===== src/rtl/v_lane_sequencer.sv =====
// rtl/v_lane_sequencer.sv - issue sequencer strip-mining an LMUL group over the vector lane groups
module v_lane_sequencer #(
    parameter int LAT = 1
) (
    input  logic       clk,
    input  logic       nrst,
    input  logic       start,
    input  logic [1:0] lmul,
    input  logic [1:0] lanes,
    input  logic       hold,
    output logic       busy,
    output logic       issue_valid,
    output logic [1:0] pass_idx,
    output logic [3:0] grp_en,
    output logic [7:0] op_sel,
    output logic [3:0] wr_en,
    output logic       done,
    output logic       err
);

    typedef enum logic [1:0] {S_IDLE, S_ISSUE, S_DRAIN} state_t;

    state_t     state;
    logic [1:0] lmul_q;
    logic [1:0] lanes_q;
    logic [1:0] pcnt;
    logic [2:0] dcnt;
    logic       iv_q;
    logic [3:0] grp_q;
    logic [7:0] op_q;
    logic [3:0] cm_q;
    logic       done_q;
    logic       err_q;
    logic [3:0] pipe [0:LAT-1];

    // {chunk mask, group mask, op_sel} for pass p; group k is active while p*G+k < N
    function automatic logic [15:0] map_pass(logic [1:0] p, logic [1:0] lm, logic [1:0] ln);
        logic [3:0] g_m;
        logic [3:0] c_m;
        logic [7:0] o;
        int n;
        int g;
        int idx;
        n   = 1 << lm;
        g   = 1 << ln;
        g_m = '0;
        c_m = '0;
        o   = '0;
        for (int k = 0; k < 4; k++) begin
            idx = int'(p) * g + k;
            if (k < g && idx < n) begin
                g_m[k]       = 1'b1;
                c_m[idx[1:0]] = 1'b1;
                o[2*k +: 2]  = idx[1:0];
            end
        end
        return {c_m, g_m, o};
    endfunction

    function automatic logic [1:0] last_pass(logic [1:0] lm, logic [1:0] ln);
        logic [2:0] np;
        np = (lm > ln) ? (3'd1 << (lm - ln)) : 3'd1;
        return 2'(np - 3'd1);
    endfunction

    always_ff @(posedge clk) begin
        if (!nrst) begin
            state   <= S_IDLE;
            lmul_q  <= '0;
            lanes_q <= '0;
            pcnt    <= '0;
            dcnt    <= '0;
            iv_q    <= 1'b0;
            grp_q   <= '0;
            op_q    <= '0;
            cm_q    <= '0;
            done_q  <= 1'b0;
            err_q   <= 1'b0;
            for (int i = 0; i < LAT; i++) pipe[i] <= '0;
        end else begin
            err_q <= 1'b0;
            if (!hold) begin
                pipe[0] <= iv_q ? cm_q : 4'b0;
                for (int i = 1; i < LAT; i++) pipe[i] <= pipe[i-1];
                case (state)
                    S_IDLE: begin
                        if (start) begin
                            if (lmul == 2'b11 || lanes == 2'b11) begin
                                err_q <= 1'b1;
                            end else begin
                                lmul_q  <= lmul;
                                lanes_q <= lanes;
                                state   <= S_ISSUE;
                                pcnt    <= '0;
                                iv_q    <= 1'b1;
                                {cm_q, grp_q, op_q} <= map_pass(2'd0, lmul, lanes);
                            end
                        end
                    end
                    S_ISSUE: begin
                        if (pcnt == last_pass(lmul_q, lanes_q)) begin
                            state  <= S_DRAIN;
                            dcnt   <= 3'd1;
                            done_q <= (LAT == 1);
                            pcnt   <= '0;
                            iv_q   <= 1'b0;
                            grp_q  <= '0;
                            op_q   <= '0;
                            cm_q   <= '0;
                        end else begin
                            pcnt <= pcnt + 2'd1;
                            {cm_q, grp_q, op_q} <= map_pass(pcnt + 2'd1, lmul_q, lanes_q);
                        end
                    end
                    S_DRAIN: begin
                        if (dcnt == 3'(LAT)) begin
                            state  <= S_IDLE;
                            done_q <= 1'b0;
                        end else begin
                            dcnt   <= dcnt + 3'd1;
                            done_q <= ((dcnt + 3'd1) == 3'(LAT));
                        end
                    end
                    default: state <= S_IDLE;
                endcase
            end
        end
    end

    // hold masks the strobes combinationally so the frozen state replays intact afterwards
    assign busy        = (state != S_IDLE);
    assign issue_valid = iv_q & ~hold;
    assign pass_idx    = pcnt;
    assign grp_en      = hold ? 4'b0 : grp_q;
    assign op_sel      = op_q;
    assign wr_en       = hold ? 4'b0 : pipe[LAT-1];
    assign done        = done_q & ~hold;
    assign err         = err_q;

endmodule


===== config.mk =====
export PLATFORM = ihp-sg13g2
export DESIGN_NAME = v_lane_sequencer
export DESIGN_NICKNAME = d
export VERILOG_FILES = /design/src/rtl/v_lane_sequencer.sv
export SDC_FILE = /design/constraint.sdc
export NUM_CORES = 1
export LEC_CHECK = 0
export ABC_AREA = 1
export BUFFER_PORTS_ARGS = -buffer_cell sg13g2_buf_2
export CORE_UTILIZATION = 40
export DETAILED_ROUTE_END_ITERATION = 8
export HOLD_SLACK_MARGIN = 0.1
export PLACE_DENSITY = 0.71
export SETUP_SLACK_MARGIN = 0.5
export SYNTH_ARGS = -nofsm -noshare
export SYNTH_HDL_FRONTEND = slang
export SYNTH_SLANG_ARGS = --single-unit

===== constraint.sdc =====
create_clock -name clk -period 1.12 [get_ports clk]
set_input_delay 0.224 -clock clk [delete_from_list [all_inputs] [get_ports clk]]
set_output_delay 0.224 -clock clk [all_outputs]
set_load 0.1 [all_outputs]

===== ihp-sg13g2_excerpts/config.mk =====
# Excerpt of ihp-sg13g2/config.mk
# A value set with ?= is a default, which the design's own settings replace.
export DONT_USE_CELLS += \
sg13g2_lgcp_1 \
sg13g2_sighold \
sg13g2_slgcp_1 \
sg13g2_dfrbp_2
export IO_PLACER_V ?= Metal2
export IO_PLACER_H ?= Metal3
export MIN_ROUTING_LAYER    ?= Metal2
export MAX_ROUTING_LAYER    ?= Metal5

===== ihp-sg13g2_excerpts/tech.lef =====
# Excerpt of ihp-sg13g2/lef/sg13g2_tech.lef
LAYER Metal1
  TYPE ROUTING ;
  DIRECTION HORIZONTAL ;
  PITCH 0.42 ;
  WIDTH 0.16 ;
END Metal1
LAYER Metal2
  TYPE ROUTING ;
  DIRECTION VERTICAL ;
  PITCH 0.48 ;
  WIDTH 0.20 ;
END Metal2
LAYER Metal3
  TYPE ROUTING ;
  DIRECTION HORIZONTAL ;
  PITCH 0.42 ;
  WIDTH 0.20 ;
END Metal3
LAYER Metal4
  TYPE ROUTING ;
  DIRECTION VERTICAL ;
  PITCH 0.48 ;
  WIDTH 0.20 ;
END Metal4
LAYER Metal5
  TYPE ROUTING ;
  DIRECTION HORIZONTAL ;
  PITCH 0.42 ;
  WIDTH 0.20 ;
END Metal5
# Excerpt of ihp-sg13g2/lef/sg13g2_stdcell.lef
SITE CoreSite
  CLASS CORE ;
  SIZE 0.48 BY 3.78 ;
END CoreSite

===== ihp-sg13g2_excerpts/setRC.tcl =====
# Excerpt of ihp-sg13g2/setRC.tcl
# kohm/um and pF/um, for estimates until the routed wires are extracted.
set_layer_rc -layer Metal2 -resistance 2.53519E-03 -capacitance 1.69121E-04
set_layer_rc -layer Metal3 -resistance 1.54329E-03 -capacitance 1.82832E-04
set_layer_rc -layer Metal4 -resistance 6.31424E-04 -capacitance 1.66454E-04
set_layer_rc -layer Metal5 -resistance 6.84051E-04 -capacitance 8.57431E-05
set_wire_rc -signal -resistance 2.07259E-03 -capacitance 1.73072E-04
set_wire_rc -clock -resistance 2.48603E-03 -capacitance 1.44812E-04

===== ihp-sg13g2_excerpts/cells.lib =====
/* Parts of the Liberty data used for synthesis and timing (excerpt, values as in the source).
   Cells: for some kinds of gate, the type with the most total area after synthesis of the first
   run. It also covers part of the worst setup path after synthesis of the first run. Delay tables
   are given for some arcs of that path. Everything else is left out. */
/* ihp-sg13g2/lib/sg13g2_stdcell_typ_1p20V_25C.lib */
library (sg13g2_stdcell_typ_1p20V_25C) {
  delay_model : table_lookup;
  capacitive_load_unit (1,pf);
  leakage_power_unit : "1pW";
  time_unit : "1ns";
  voltage_unit : "1V";
  nom_temperature : 25;
  nom_voltage : 1.2;
  operating_conditions (sg13g2_stdcell_typ_1p20V_25C) {
    process : 1;
    temperature : 25;
    voltage : 1.2;
  }
  lu_table_template (TIMING_DELAY_7x7ds1) {
    variable_1 : input_net_transition;
    variable_2 : total_output_net_capacitance;
  }
  cell (sg13g2_a21oi_1) {
    area : 9.072;
    cell_leakage_power : 114.477;
    pin (Y) {
      direction : "output";
      function : "!((A1*A2)+B1)";
    }
    pin (A1) {
      direction : "input";
      capacitance : 0.00301392;
    }
    pin (A2) {
      direction : "input";
      capacitance : 0.00304949;
    }
    pin (B1) {
      direction : "input";
      capacitance : 0.00287829;
    }
  }
  cell (sg13g2_buf_1) {
    area : 7.2576;
    pin (X) {
      direction : "output";
      function : "A";
      timing () {
        related_pin : "A";
        timing_sense : positive_unate;
        timing_type : combinational;
        cell_rise (TIMING_DELAY_7x7ds1) {
          index_1 ("0.0186, 0.0966, 0.174, 0.3294, 0.6408, 1.263, 2.5074");
          index_2 ("0.001, 0.0234, 0.039, 0.0648, 0.108, 0.18, 0.3");
          values ( \
            "0.0497009, 0.115315, 0.158891, 0.230819, 0.350969, 0.551218, 0.884669", \
            "0.0829743, 0.149228, 0.192875, 0.26469, 0.385024, 0.585176, 0.91895", \
            "0.103788, 0.170779, 0.214343, 0.286279, 0.406452, 0.606907, 0.940268", \
            "0.132908, 0.202704, 0.246186, 0.317797, 0.437829, 0.63809, 0.971759", \
            "0.172056, 0.249008, 0.292117, 0.363637, 0.483223, 0.683356, 1.01661", \
            "0.224761, 0.315172, 0.358203, 0.429152, 0.5489, 0.747993, 1.08054", \
            "0.295565, 0.406667, 0.45348, 0.525325, 0.64542, 0.845755, 1.1786" \
          );
        }
      }
    }
    pin (A) {
      direction : "input";
      capacitance : 0.00226339;
    }
  }
  cell (sg13g2_dfrbpq_1) {
    area : 48.9888;
    cell_leakage_power : 510.516;
    pin (Q) {
      direction : "output";
      function : "IQ";
    }
    pin (CLK) {
      direction : "input";
      capacitance : 0.00276968;
    }
    pin (D) {
      direction : "input";
      capacitance : 0.00141962;
    }
    pin (RESET_B) {
      direction : "input";
      capacitance : 0.00508666;
    }
    ff (IQ,IQN) {
      clear : "RESET_B'";
      clocked_on : "CLK";
      next_state : "D";
    }
  }
  cell (sg13g2_nand2_1) {
    area : 7.2576;
    cell_leakage_power : 81.2456;
    pin (Y) {
      direction : "output";
      function : "!(A*B)";
    }
    pin (A) {
      direction : "input";
      capacitance : 0.00288593;
    }
    pin (B) {
      direction : "input";
      capacitance : 0.00297812;
    }
  }
  cell (sg13g2_nor2b_1) {
    area : 9.072;
    pin (Y) {
      direction : "output";
      function : "!(A+!B_N)";
      timing () {
        related_pin : "A";
        timing_sense : negative_unate;
        timing_type : combinational;
        cell_rise (TIMING_DELAY_7x7ds1) {
          index_1 ("0.0186, 0.0966, 0.174, 0.3294, 0.6408, 1.263, 2.5074");
          index_2 ("0.001, 0.0234, 0.039, 0.0648, 0.108, 0.18, 0.3");
          values ( \
            "0.035322, 0.168088, 0.258256, 0.406608, 0.655046, 1.06863, 1.75833", \
            "0.0582541, 0.20336, 0.293643, 0.442558, 0.691437, 1.1055, 1.79641", \
            "0.0706163, 0.236802, 0.328509, 0.477004, 0.725775, 1.13966, 1.83025", \
            "0.0874777, 0.29499, 0.396034, 0.549591, 0.798989, 1.21307, 1.90281", \
            "0.110197, 0.382883, 0.507566, 0.682776, 0.945476, 1.363, 2.05223", \
            "0.139934, 0.503086, 0.664438, 0.88547, 1.19399, 1.64713, 2.34657", \
            "0.178388, 0.659803, 0.878622, 1.17002, 1.56731, 2.11396, 2.89765" \
          );
        }
      }
    }
    pin (A) {
      direction : "input";
      capacitance : 0.00292348;
    }
    pin (B_N) {
      direction : "input";
      capacitance : 0.00226593;
    }
  }
}

# Word level (Yosys, flattened, before mapping)
# Memory sizes are Yosys's and may differ from the RTL's.
# Cells that the tools add are included.
# W data, S select, Z words.
[word_totals]
word_cells = 182
ff_bits = 30
in_bits = 8
mem_bits_rw = 4
n_memories = 1
[classes]
n_addsub = 7
magnitude_cmp = 25
n_reduce_logical = 25
multipliers = 1
eq_ne = 12
n_mux = 85
shift = 5
bitwise_logic = 10
[memory_table]
columns = ["memory", "depth", "width", "read_ports", "rd_ports_with_merged_regs", "write_ports", "line", "text"]
rows = [
  ["pipe", 1, 4, 1, 0, 1, "34", "logic [3:0] pipe [0:LAT-1];"],
]
[ops]
columns = ["operator", "n"]
rows = [
  ["$lt A3 B32 Y1 const A", 6],
  ["$lt A32 B32 Y1", 4],
  ["$shl A1 B2 Y32 const A", 4],
  ["$mux W4", 27],
  ["$lt A1 B32 Y1 const A", 3],
  ["$lt A2 B32 Y1 const A", 3],
  ["$add A32 B3 Y32 const B", 2],
  ["$add A32 B2 Y32 const B", 1],
  ["$mul A3 B32 Y32", 1],
  ["$mux W2", 15],
  ["$mux W1", 25],
  ["$mux W8", 3],
  ["$pmux W4 S2", 2],
  ["$pmux W8 S2", 1],
  ["$logic_and A1 B1 Y1", 12],
  ["$lt A2 B3 Y1 const B", 4],
  ["$or A4 B4 Y4", 3],
  ["$reduce_and A4 Y1", 3],
  ["$ne A2 B2 Y1 const B", 5],
  ["$reduce_and A5 Y1", 2],
  ["$mux W3", 3],
  ["$demux W1 S2", 4],
  ["$ge A2 B1 Y1 const B", 4],
  ["$reduce_or A4 Y1", 2],
  ["20 further kinds", 31],
]

# Logic depth before layout (Yosys ltp)
# Gate-level depths: netlist of the first run.
[depth]
word_depth = 27
ltp_mapped = 13
depth_no_buf = 13

# Worst setup path before layout of the first run
# Ideal clock, no wire load.
[synth_path]
path_type = "input port to output port"
start = "in hold"
end = "out grp_en[3]"
path_slack_ns = -0.710
required_time_ns = 0.896
arrival_time_ns = 1.606
cell_stages = 4
n_path_buf = 3
cell_sequence = "buf_1 > buf_1 > nor2b_1 > buf_1"
[synth_via]
elab_chain_cells = 1
[synth_lines]
columns = ["element", "line", "text"]
rows = [
  ["start, declared", "10", "input logic hold,"],
  ["$mux W4", "134", "assign grp_en = hold ? 4'b0 : grp_q;"],
  ["end, declared", "14", "output logic [3:0] grp_en,"],
]
# No other way between the ends.

# Final worst setup path of the first run
[layout_path]
start = "reg pcnt[0], in the netlist pass_idx[0]"
end = "reg op_q[0], in the netlist op_sel[0]"
[layout_via]
elab_chain_cells = 7
elab_cells_between_ends = 8
classes_between = "add/sub (1); mul (1); order compare (1); eq/ne (1); mux (3); reduce/logical (1)"
[layout_lines]
columns = ["element", "line", "text"]
rows = [
  ["start, declared", "26", "logic [1:0] pcnt;"],
  ["start signal, assigned", "111", "pcnt <= pcnt + 2'd1;"],
  ["$add A2 B1 Y2", "112", "{cm_q, grp_q, op_q} <= map_pass(pcnt + 2'd1, lmul_q, lanes_q);"],
  ["$mul A3 B32 Y32", "50", "idx = int'(p) * g + k;"],
  ["$lt A32 B32 Y1", "51", "if (k < g && idx < n) begin"],
  ["$logic_and A1 B1 Y1", "51", ""],
  ["$mux W2", "51", ""],
  ["$mux W8 *", "101", "if (pcnt == last_pass(lmul_q, lanes_q)) begin"],
  ["$pmux W8 S2 *", "85", "case (state)"],
  ["end signal, assigned", "96", "{cm_q, grp_q, op_q} <= map_pass(2'd0, lmul, lanes);"],
  ["end signal, assigned", "112", ""],
  ["end, declared", "30", "logic [7:0] op_q;"],
]
# Mark *: on every way between the ends. The rest lies on a longest branch, timed or not.
# A chain may end at the register's enable or synchronous reset.

# Use of the excerpt's cells after synthesis of the first run
[synth_cell_usage]
columns = ["cell", "n", "total_area_um2"]
rows = [
  ["dfrbpq_1", 28, 1371.7],
  ["nand2_1", 42, 304.8],
  ["a21oi_1", 26, 235.9],
  ["nor2b_1", 13, 117.9],
  ["buf_1", 10, 72.6],
  ["types not in the excerpt (21)", 141, 1212.0],
  ["total", 260, 3314.9],
]

# Slew, load and delay along the worst setup path after synthesis of the first run
# Ideal clock, no wire load.
[synth_launch]
path_type = "input port to output port"
input_arrival_ns = 0.2240
[synth_path_arcs]
columns = ["cell", "pins", "edges", "input_slew_ns", "load_pF", "arc_delay_ns", "t_out_ns"]
rows = [
  ["buf_1", "A->X", "fall->fall", 0.0000, 0.0222, 0.0968, 0.3208],
  ["buf_1", "A->X", "fall->fall", 0.0762, 0.0287, 0.1451, 0.4659],
  ["nor2b_1", "A->Y", "fall->rise", 0.0960, 0.1023, 0.6583, 1.1242],
  ["buf_1", "A->X", "rise->rise", 0.8417, 0.1000, 0.4823, 1.6065],
]
[synth_path_end]
arrival_time_ns = 1.6065
required_time_ns = 0.8960
path_slack_ns = -0.7105

==> metrics.txt, run 1 <==
Synth area leader dfrbpq_1; Antenna Nets Post-Route 0; count leader, synth nand2_1; element type at the critical path end flip-flop; final setup fails 18; ys flop type dfrbpq_1; Non-Filler Instances ~420; CTS tree built; Inst Count DP 368; die area 0.0159 sq mm; Max-Cap Viols 0; Yosys warnings 1; sequential fraction of the synthesis area approximately two fifths; # clock sinks 28; first-pass GRT wire length between 10,000 and 15,000 um; Critical Path Start Type flip-flop; actual slew at the worst max-slew pin 0.232 ns; CTS buffer count 5; PnR Total Power approximately 2.8 mW; Clock Latency Late Sink approximately 0.20 ns; starting DRC count in detailed routing around 170; GRT Overall Usage 7.27%; number of global-route vias before repair slightly above 2,000; mapped cell area 0.00331 sq mm; Metal3 WL between 3000 and 4000 um; Root Driver buf_4; pin count of the biggest net entering global routing 9; Std-Cell Rows 23; vias post-DR 2,194; Die Span X roughly 130 um; Post-Syn Area per Cell ~13 sq um; PwrDens ~500 mW/mm^2; Layout fillers between 300 and 400; RSZ-0062 raised after global routing true; routed wl Metal4 ~400 um; fin area 0.00585 sq mm; Die H ~130 um; H-tree depth 2; antenna violations before repair 0; final worst slack -0.113 ns; I/O Pins 30; GP Congestion 0.477; crit path kind reg -> reg; outcome finished with violations; DRC Markers 0; Clock Tree Buf Depth 2; total core area 0.00789 sq mm; nets between 400 and 500; Placement Setup Slack -0.173 ns; Metal2 WL between 4000 and 5000 um; final core utilization 74.2%; Hold Fails Final Rpt 0; Worst slew margin roughly nine tenths; crit-path max FO 5; Worst Path Arrival ~1.3 ns; final-report max-slew violation count 0; final period utilization 110%; flops & latches, synth 28; Final Skew approximately 0.0048 ns; DP Area around 0.0045 sq mm; max-fanout violation count 0; ANT cells 0; Post-Synthesis Cells 260; Final Critical Period 1.23 ns; clock-pin slew on the worst setup and hold paths approximately 0.050 ns; routed vias/inst around 5.2; Netlist cell types 26; Wirelength per Cell between 15 and 20 um; failing checks setup timing; IO buf count 28; Final Routed Wirelength around 8400 um; area share of the largest cell type after synthesis about two fifths; Static Leakage 191 nW; share of layout cells above drive strength 1 ~37%; grt ovf 0; hold_buf cts 0; Synth area leaders dfrbpq_1, nand2_1, a21oi_1; Initial Util between 40% and 50%; fmax between 800 and 900 MHz; post-DP HPWL around 5500 um; Max VDD drop between 0.005 and 0.006 V; area grow syn2layout 76.5%; Synth top cells by count nand2_1, inv_1, dfrbpq_1; well tap count 0; HP Class in -> reg; Critical Path RT between 1 and 1.5 ns; router iterations before antenna repair 4
-- cell type report --
class | instances | area, sq um | area share, %
tie | 29 | 210 | 3.60
multi-input combinational | 183 | 1820 | 31.2
timing repair buffer | 141 | 2070 | 35.3
inverter | 35 | 263 | 4.50
clock buffer | 7 | 87.1 | 1.49
sequential | 28 | 1400 | 23.9
-- kinds of logic after synthesis --
logic type	synth area share, %
XOR/XNOR	1.75
other	0.438
flip-flops	41.4
AO/OA/AOI/OAI	15.5
buffers and inverters	9.41
AND/OR/NAND/NOR	31.5
-- metal layers --
layer	GRT usage, %	vias to the layer above	part of all wire, %
Metal5	0	-	0
Metal2	20.8	983	57
Metal1	-	1145	-
Metal4	0	0	4.7
Metal3	9.72	66	38
-- state kept, by name (all words and copies together), names as in the netlist --
| signal | cells |
|---|---|
| cm_q | 4 |
| op_sel | 4 |
| pipe | 4 |
| dcnt | 3 |
| grp_q | 2 |
| lanes_q | 2 |
| lmul_q | 2 |
| pass_idx | 2 |
| state | 2 |
| done_q | 1 |
| err | 1 |
| iv_q | 1 |
-- where the power goes --
part / switching [mW] / internal (mW)
combinational: 0.518 / 0.436
clock: 0.226 / 0.186
sequential: 0.0367 / 1.44
total: 0.781 / 2.06
-- cells in the final DEF, fill, tap and decap left out, types with 2 or more instances in the layout --
master / count
buf_1: 92
dfrbpq_2: 16
buf_2: 17
xnor2_1: 3
inv_2: 12
nor2_1: 16
a21o_1: 2
nand3_1: 16
nand2_2: 23
buf_4: 5
nor2b_2: 8
a21oi_2: 12
nor3_1: 2
dfrbpq_1: 12
nor2_2: 16
o21ai_1: 23
nand2b_1: 5
nor2b_1: 6
tiehi: 28
nand2_1: 26
a21oi_1: 17
buf_8: 13
inv_1: 15
inv_4: 7
nor3_2: 5
buf_16: 21
-- worst max-delay path, cell delays in order (launching register included) --
cell and delay [ns]:
dfrbpq_2 0.21, xor2_1 0.16, buf_1 0.12, nand2_2 0.03, nand2_2 0.06, nor2_2 0.06
nand2_2 0.05, nand2_2 0.04, nand3_1 0.15, nand2b_2 0.17, a21oi_2 0.07
-- path summary, 6_finish.rpt --
check / startpoint / end / slack, ns / cells after the start
worst max-delay path: pass_idx[0]$_SDFFE_PN0P_ / op_sel[0]$_SDFFE_PN0P_ / -0.11 / 10
worst min-delay path: start / err$_SDFF_PP0_ / 0.21 / 3
worst max register to register: pass_idx[0]$_SDFFE_PN0P_ / op_sel[0]$_SDFFE_PN0P_ / -0.11 / 10
worst min register to register: cm_q[3]$_SDFFE_PN0P_ / pipe[0][3]$_SDFFCE_PN0P_ / 0.31 / 2
-- metrics by stage --
| stage | setup TNS [ns] | hold slack [ns] |
|---|---|---|
| after floorplan | -1.38 | 0.266 |
| after global placement | -1.17 | 0.283 |
| after detailed placement | -2.29 | 0.288 |
| after CTS | -0.422 | 0.209 |
| after global routing | -2.75 | 0.205 |
| final | -1.12 | 0.214 |
-- repair_timing --
action | 4_1_cts | 5_1_grt
setup endpoints to repair | 48 | 49
gates resized for setup | 97 | 34
setup buffers | 30 | 18
gates cloned | 0 | 0
pin swaps | 22 | 19
No activity file was read; power rests on OpenSTA's default activity.
==> run 2, diff against run 1 <==
--- a/config.mk
+++ b/config.mk
@@ -11,6 +11,7 @@
 export DETAILED_ROUTE_END_ITERATION = 8
 export HOLD_SLACK_MARGIN = 0.1
 export PLACE_DENSITY = 0.71
+export REMOVE_ABC_BUFFERS = 1
 export SETUP_SLACK_MARGIN = 0.5
 export SYNTH_ARGS = -nofsm -noshare
 export SYNTH_HDL_FRONTEND = slang
==> run 2 against run 1 <==
Net effect: the run still ends with setup timing unresolved; highest routed layer unchanged; worst hold slack better by 0.0039 ns; clock power down 11%; die area unchanged; sequential power about the same; critical path type unchanged.
==> metrics.txt, run 2 (synthesis gave the netlist of run 1 again) <==
Metal3 WL 3020 um (was 3180 um); Critical Path Start Type flip-flop (unchanged); Initial Util 42.0% (unchanged); HP Class in -> reg (unchanged); commonest non-fill, non-tap cell in the layout buf_1 (unchanged); Die Span X 126 um (unchanged); grt ovf 0 (unchanged); failing checks setup timing (unchanged); setup_tns -1.07 ns (was -1.12 ns); crit path kind reg -> reg (unchanged); PnR Total Power 2.72 mW (was 2.84 mW); Max VDD drop 0.00646 V (was 0.00568 V); outcome finished with violations (unchanged); vias post-DR 2,019 (was 2,194); Clock Latency Late Sink 0.20 ns (about the same); final worst slack -0.130 ns (was -0.113 ns); Reg2Reg Setup Slack -0.13 ns (was -0.11 ns); Metal2 WL 4290 um (was 4850 um); share of layout cells above drive strength 1 35.9% (was 37.1%); multi-input logic area 0.00181 sq mm (was 0.00182 sq mm); Root Driver buf_4 (unchanged); RSZ-0062 raised after global routing true (unchanged); number of global-route vias before repair 1,982 (was 2,061); Critical Path RT 1.20 ns (about the same); Final Critical Period 1.25 ns (was 1.23 ns); # clock sinks 28 (unchanged); final core utilization 68.0% (was 74.2%); H-tree depth 2 (unchanged); Final Skew 0.00698 ns (was 0.00476 ns); antenna violations before repair 0 (unchanged); crit-path max FO 4 (was 5); most frequent cells in the layout buf_1, tiehi, nand2_1, o21ai_1, nand2_2 (was buf_1, tiehi, nand2_1, nand2_2, o21ai_1); max-fanout violation count 0 (unchanged); Hold Fails Final Rpt 0 (unchanged); element type at the critical path end flip-flop (unchanged); first-pass GRT wire length 11,500 um (was 12,900 um); clock-pin slew on the worst setup and hold paths 0.05 ns (about the same); Antenna Nets Post-Route 0 (unchanged); GP Congestion 0.475 (was 0.477); total core area 0.00789 sq mm (unchanged); routed vias/inst 5.00 (was 5.19); Inst Count DP 357 (was 368); ANT cells 0 (unchanged); Worst Path Arrival 1.33 ns (was 1.31 ns); Static Leakage 208 nW (was 191 nW); nets 414 (was 431); I/O Pins 30 (unchanged); well tap count 0 (unchanged); routed wl Metal4 298 um (was 400 um); CTS tree built (unchanged); DP Area 0.00406 sq mm (was 0.00448 sq mm); Die H 126 um (unchanged); starting DRC count in detailed routing 88 (was 168); Worst slew margin 92.0% (was 90.7%); router iterations before antenna repair 4 (unchanged); CTS buffer count 5 (unchanged); actual slew at the worst max-slew pin 0.200 ns (was 0.232 ns); Max-Cap Viols 0 (unchanged); register area 0.00140 sq mm (about the same); GRT Overall Usage 6.35% (was 7.27%); final setup fails 16 (was 18); DRC Markers 0 (unchanged); post-DP HPWL 5200 um (was 5500 um); Non-Filler Instances 404 (was 423); die area 0.0159 sq mm (unchanged); final period utilization 112% (was 110%); IO buf count 28 (unchanged); Clock Tree Buf Depth 2 (unchanged); final-report max-slew violation count 0 (unchanged); PwrDens 506 mW/mm^2 (was 486 mW/mm^2); area grow syn2layout 61.8% (was 76.5%); max layer used Metal4 (unchanged); Final Routed Wirelength 7610 um (was 8430 um); fmax 800 MHz (was 811 MHz); Wirelength per Cell 18.8 um (was 19.9 um); pin count of the biggest net entering global routing 9 (unchanged); Std-Cell Rows 23 (unchanged); fin area 0.00537 sq mm (was 0.00585 sq mm); Layout fillers 385 (was 348)
==> run 2: cell count changes in the layout (fill, tap and decap cells not counted), moves of 3 or more <==
cell,change
buf_2,+3
inv_4,-3
buf_16,-10
buf_1,-17
buf_8,+4
inv_1,+5
==> run 2: worst paths after layout <==
kind | depth (start not counted) | to | startpoint
hold / removal | 3 | err$_SDFF_PP0_ | start
setup reg to reg | 12 | cm_q[3]$_SDFFE_PN0P_ | pass_idx[0]$_SDFFE_PN0P_
setup / recovery | 12 | cm_q[3]$_SDFFE_PN0P_ | pass_idx[0]$_SDFFE_PN0P_
hold reg to reg | 2 | pipe[0][3]$_SDFFCE_PN0P_ | cm_q[3]$_SDFFE_PN0P_
==> run 2: per-layer routing <==
metal	up-vias	track usage (%)
Metal5	-	0
Metal4	0	0.269
Metal3	60	9.72
Metal2	853	16.2
Metal1	1106	-
==> run 2: where the power goes <==
part	switching, mW	internal [mW]
Combinational	0.498	0.376
Sequential	0.0353	1.44
Clock	0.202	0.165
Total	0.736	1.98
==> run 2: final cells by class <==
cell class                 count  share of cell area (%)
clock buffer                   5                    1.35
inverter                      35                    4.33
multi-input combinational    183                    33.8
sequential                    28                    26.0
tie                           29                    3.92
timing repair buffer         124                    30.6
==> run 2: repair_timing <==
item / in CTS / in global routing
endpoints found under the setup margin: 49 / 49
setup buffers: 24 / 18
gates resized for setup: 105 / 41
hold buffers: 0 / 0
pin swaps: 20 / 21
==> run 2: worst max-delay path, cell delays in order, from the launching register on <==
cell and delay (ns):
dfrbpq_2 0.22, xor2_1 0.20, buf_1 0.13, nand2_2 0.05
nand2_2 0.06, nor2_2 0.04, nor2_2 0.06, nand2_2 0.07
buf_1 0.08, nand3_1 0.04, nand3_1 0.08, nor2_1 0.08
nor2_1 0.04
==> run 2: through the flow <==
stage	setup WS, ns	hold WS [ns]
finish	-0.130	0.218
global route	-0.182	0.201
CTS	-0.0997	0.209
detailed placement	-0.107	0.284
global placement	-0.107	0.276
floorplan	-1.51	0.264
==> run 3, diff against run 2 <==
--- a/config.mk
+++ b/config.mk
@@ -7,7 +7,9 @@
 export LEC_CHECK = 0
 export ABC_AREA = 1
 export BUFFER_PORTS_ARGS = -buffer_cell sg13g2_buf_2
+export CORE_ASPECT_RATIO = 0.5
 export CORE_UTILIZATION = 40
+export CTS_CLUSTER_SIZE = 6
 export DETAILED_ROUTE_END_ITERATION = 8
 export HOLD_SLACK_MARGIN = 0.1
 export PLACE_DENSITY = 0.71
==> run 3 against run 2 <==
Net effect: the flow still finishes with violations (setup timing); setup slack improved by 0.0056 ns; combinational power rose by 7.7%; global-route usage rose by 0.70 points; fmax rose by 0.45%; sequential share of layout area fell by 0.88 points; total power rose by 3.0%; worst hold slack got worse by 0.0057 ns; critical path type unchanged; highest routed layer is now Metal5.
==> metrics.txt, run 3 (synthesis gave the netlist of run 1 again) <==
router iterations before antenna repair 4 (unchanged); Int Power 2.01 mW (was 1.98 mW); GP Congestion 0.467 (was 0.475); Antenna Nets Post-Route 0 (unchanged); Seq pwr share 52.7% (was 54.3%); grt ovf 0 (unchanged); Root Driver buf_4 (unchanged); GRT Overall Usage 7.05% (was 6.35%); element type at the critical path end flip-flop (unchanged); total core area 0.00775 sq mm (was 0.00789 sq mm); well tap count 0 (unchanged); post-DP HPWL 5570 um (was 5200 um); CTS buffer count 5 (unchanged); # clock sinks 28 (unchanged); Final Skew 0.00976 ns (was 0.00698 ns); commonest non-fill, non-tap cell in the layout buf_1 (unchanged); Layout fillers 317 (was 385); crit-path max FO 4 (unchanged); Critical Path RT 1.19 ns (was 1.20 ns); die area 0.0163 sq mm (was 0.0159 sq mm); hold_ws 0.213 ns (was 0.218 ns); final period utilization 111% (was 112%); Switching Share 28.3% (was 27.1%); Static Leakage 202 nW (was 208 nW); share of layout cells above drive strength 1 37.4% (was 35.9%); Std-Cell Rows 16 (was 23); routed wl Metal4 576 um (was 298 um); Non-Filler Instances 414 (was 404); clock network power share 13.7% (was 13.5%); max-fanout violation count 0 (unchanged); nets 424 (was 414); actual slew at the worst max-slew pin 0.163 ns (was 0.200 ns); Comb power frac 33.6% (was 32.2%); Psw 792 uW (was 736 uW); Final Routed Wirelength 9370 um (was 7610 um); pin count of the biggest net entering global routing 9 (unchanged); outcome finished with violations (unchanged); Metal3 WL 3500 um (was 3020 um); ANT cells 0 (unchanged); PwrDens 505 mW/mm^2 (was 506 mW/mm^2); DRC Markers 0 (unchanged); clock-pin slew on the worst setup and hold paths 0.06 ns (was 0.05 ns); Critical Path Start Type flip-flop (unchanged); failing checks setup timing (unchanged); Die H 99.4 um (was 126 um); Wirelength per Cell 22.6 um (was 18.8 um); Metal2 WL 5250 um (was 4290 um); Worst slew margin 93.5% (was 92.0%); RSZ-0062 raised after global routing true (unchanged); HP Class in -> reg (unchanged); Clock Tree Buf Depth 2 (unchanged); IO buf count 28 (unchanged); crit path kind reg -> reg (unchanged); fmax 804 MHz (was 800 MHz); CTS tree built (unchanged); vias post-DR 2,376 (was 2,019); Hold Fails Final Rpt 0 (unchanged); antenna violations before repair 0 (unchanged); final setup fails 16 (unchanged); area grow syn2layout 67.3% (was 61.8%); first-pass GRT wire length 13,100 um (was 11,500 um); number of global-route vias before repair 2,067 (was 1,982); H-tree depth 2 (unchanged); Max VDD drop 0.00472 V (was 0.00646 V); Clock Latency Late Sink 0.20 ns (about the same); Die Span X 164 um (was 126 um); Worst Path Arrival 1.31 ns (was 1.33 ns); final-report max-slew violation count 0 (unchanged); Max-Cap Viols 0 (unchanged); routed vias/inst 5.74 (was 5.00); PnR Total Power 2.80 mW (was 2.72 mW); Final Critical Period 1.24 ns (was 1.25 ns); Initial Util 42.8% (was 42.0%); I/O Pins 30 (unchanged); Inst Count DP 364 (was 357); starting DRC count in detailed routing 217 (was 88); most frequent cells in the layout buf_1, tiehi, nand2_2, nand2_1, o21ai_1 (was buf_1, tiehi, nand2_1, o21ai_1, nand2_2); final worst slack -0.124 ns (was -0.130 ns)
run 3: changes by cell type in the layout (fill, tap and decap cells not counted), moves of 3 or more:
cell / change
buf_1: +5
buf_16: +3
inv_1: -3
inv_2: +3
nand2_1: -4
nand2_2: +4
run 3: worst paths after layout:
check                           slack (ns)                      from  cells after the start                  endpoint
worst max-delay path                 -0.12  pass_idx[0]$_SDFFE_PN0P_                     11      cm_q[2]$_SDFFE_PN0P_
worst min register to register        0.32      cm_q[3]$_SDFFE_PN0P_                      2  pipe[0][3]$_SDFFCE_PN0P_
worst max register to register       -0.12  pass_idx[0]$_SDFFE_PN0P_                     11      cm_q[2]$_SDFFE_PN0P_
worst min-delay path                  0.21                     start                      3            err$_SDFF_PP0_
run 3: worst max-delay path: stages (launching register included):
cell and delay [ns]:
dfrbpq_2 0.22, xor2_1 0.12, buf_2 0.11, nand2_2 0.04, nand2_2 0.05, nand2_2 0.04
nand2_2 0.10, nor2b_2 0.08, nand3_1 0.15, nor3_2 0.10, nor2b_1 0.05, a21oi_1 0.06
run 3: routing by layer:
layer	track usage, %	part of all wire [%]
Metal2	19.3	56
Metal3	10.1	37
Metal4	0	6.1
Metal5	0	0.44
run 3: stage by stage:
stage	area, sq um	utilization (%)	setup slack, ns	TNS, ns
after floorplan	3400	-	-1.51	-9.76
after global placement	4310	55.7	-0.0628	-0.595
after detailed placement	4310	55.7	-0.117	-1.76
after CTS	5250	67.8	-0.0678	-0.408
after global routing	5550	71.6	-0.239	-2.96
final	5550	71.6	-0.124	-1.28
run 3: power groups by stage:
stage / sequential (mW) / clock [mW] / combinational, mW
after floorplan: 1.54 / 0 / 0.332
after global placement: 1.48 / 0 / 0.616
after detailed placement: 1.48 / 0 / 0.628
after CTS: 1.47 / 0.387 / 0.820
after global routing: 1.48 / 0.427 / 1.00
final: 1.47 / 0.383 / 0.941
run 3: cell type report:
type	instances	area, sq um	area share (%)
timing repair buffer	134	1810	32.7
clock buffer	5	72.6	1.31
multi-input combinational	183	1820	32.8
sequential	28	1400	25.2
inverter	35	238	4.29
tie	29	210	3.79
run 3: timing repair:
action	CTS	global route
resized for setup	105	38
setup buffers	29	16
hold buffers	0	0
gates cloned	0	0
pin swaps	24	21
setup endpoints to repair	49	49
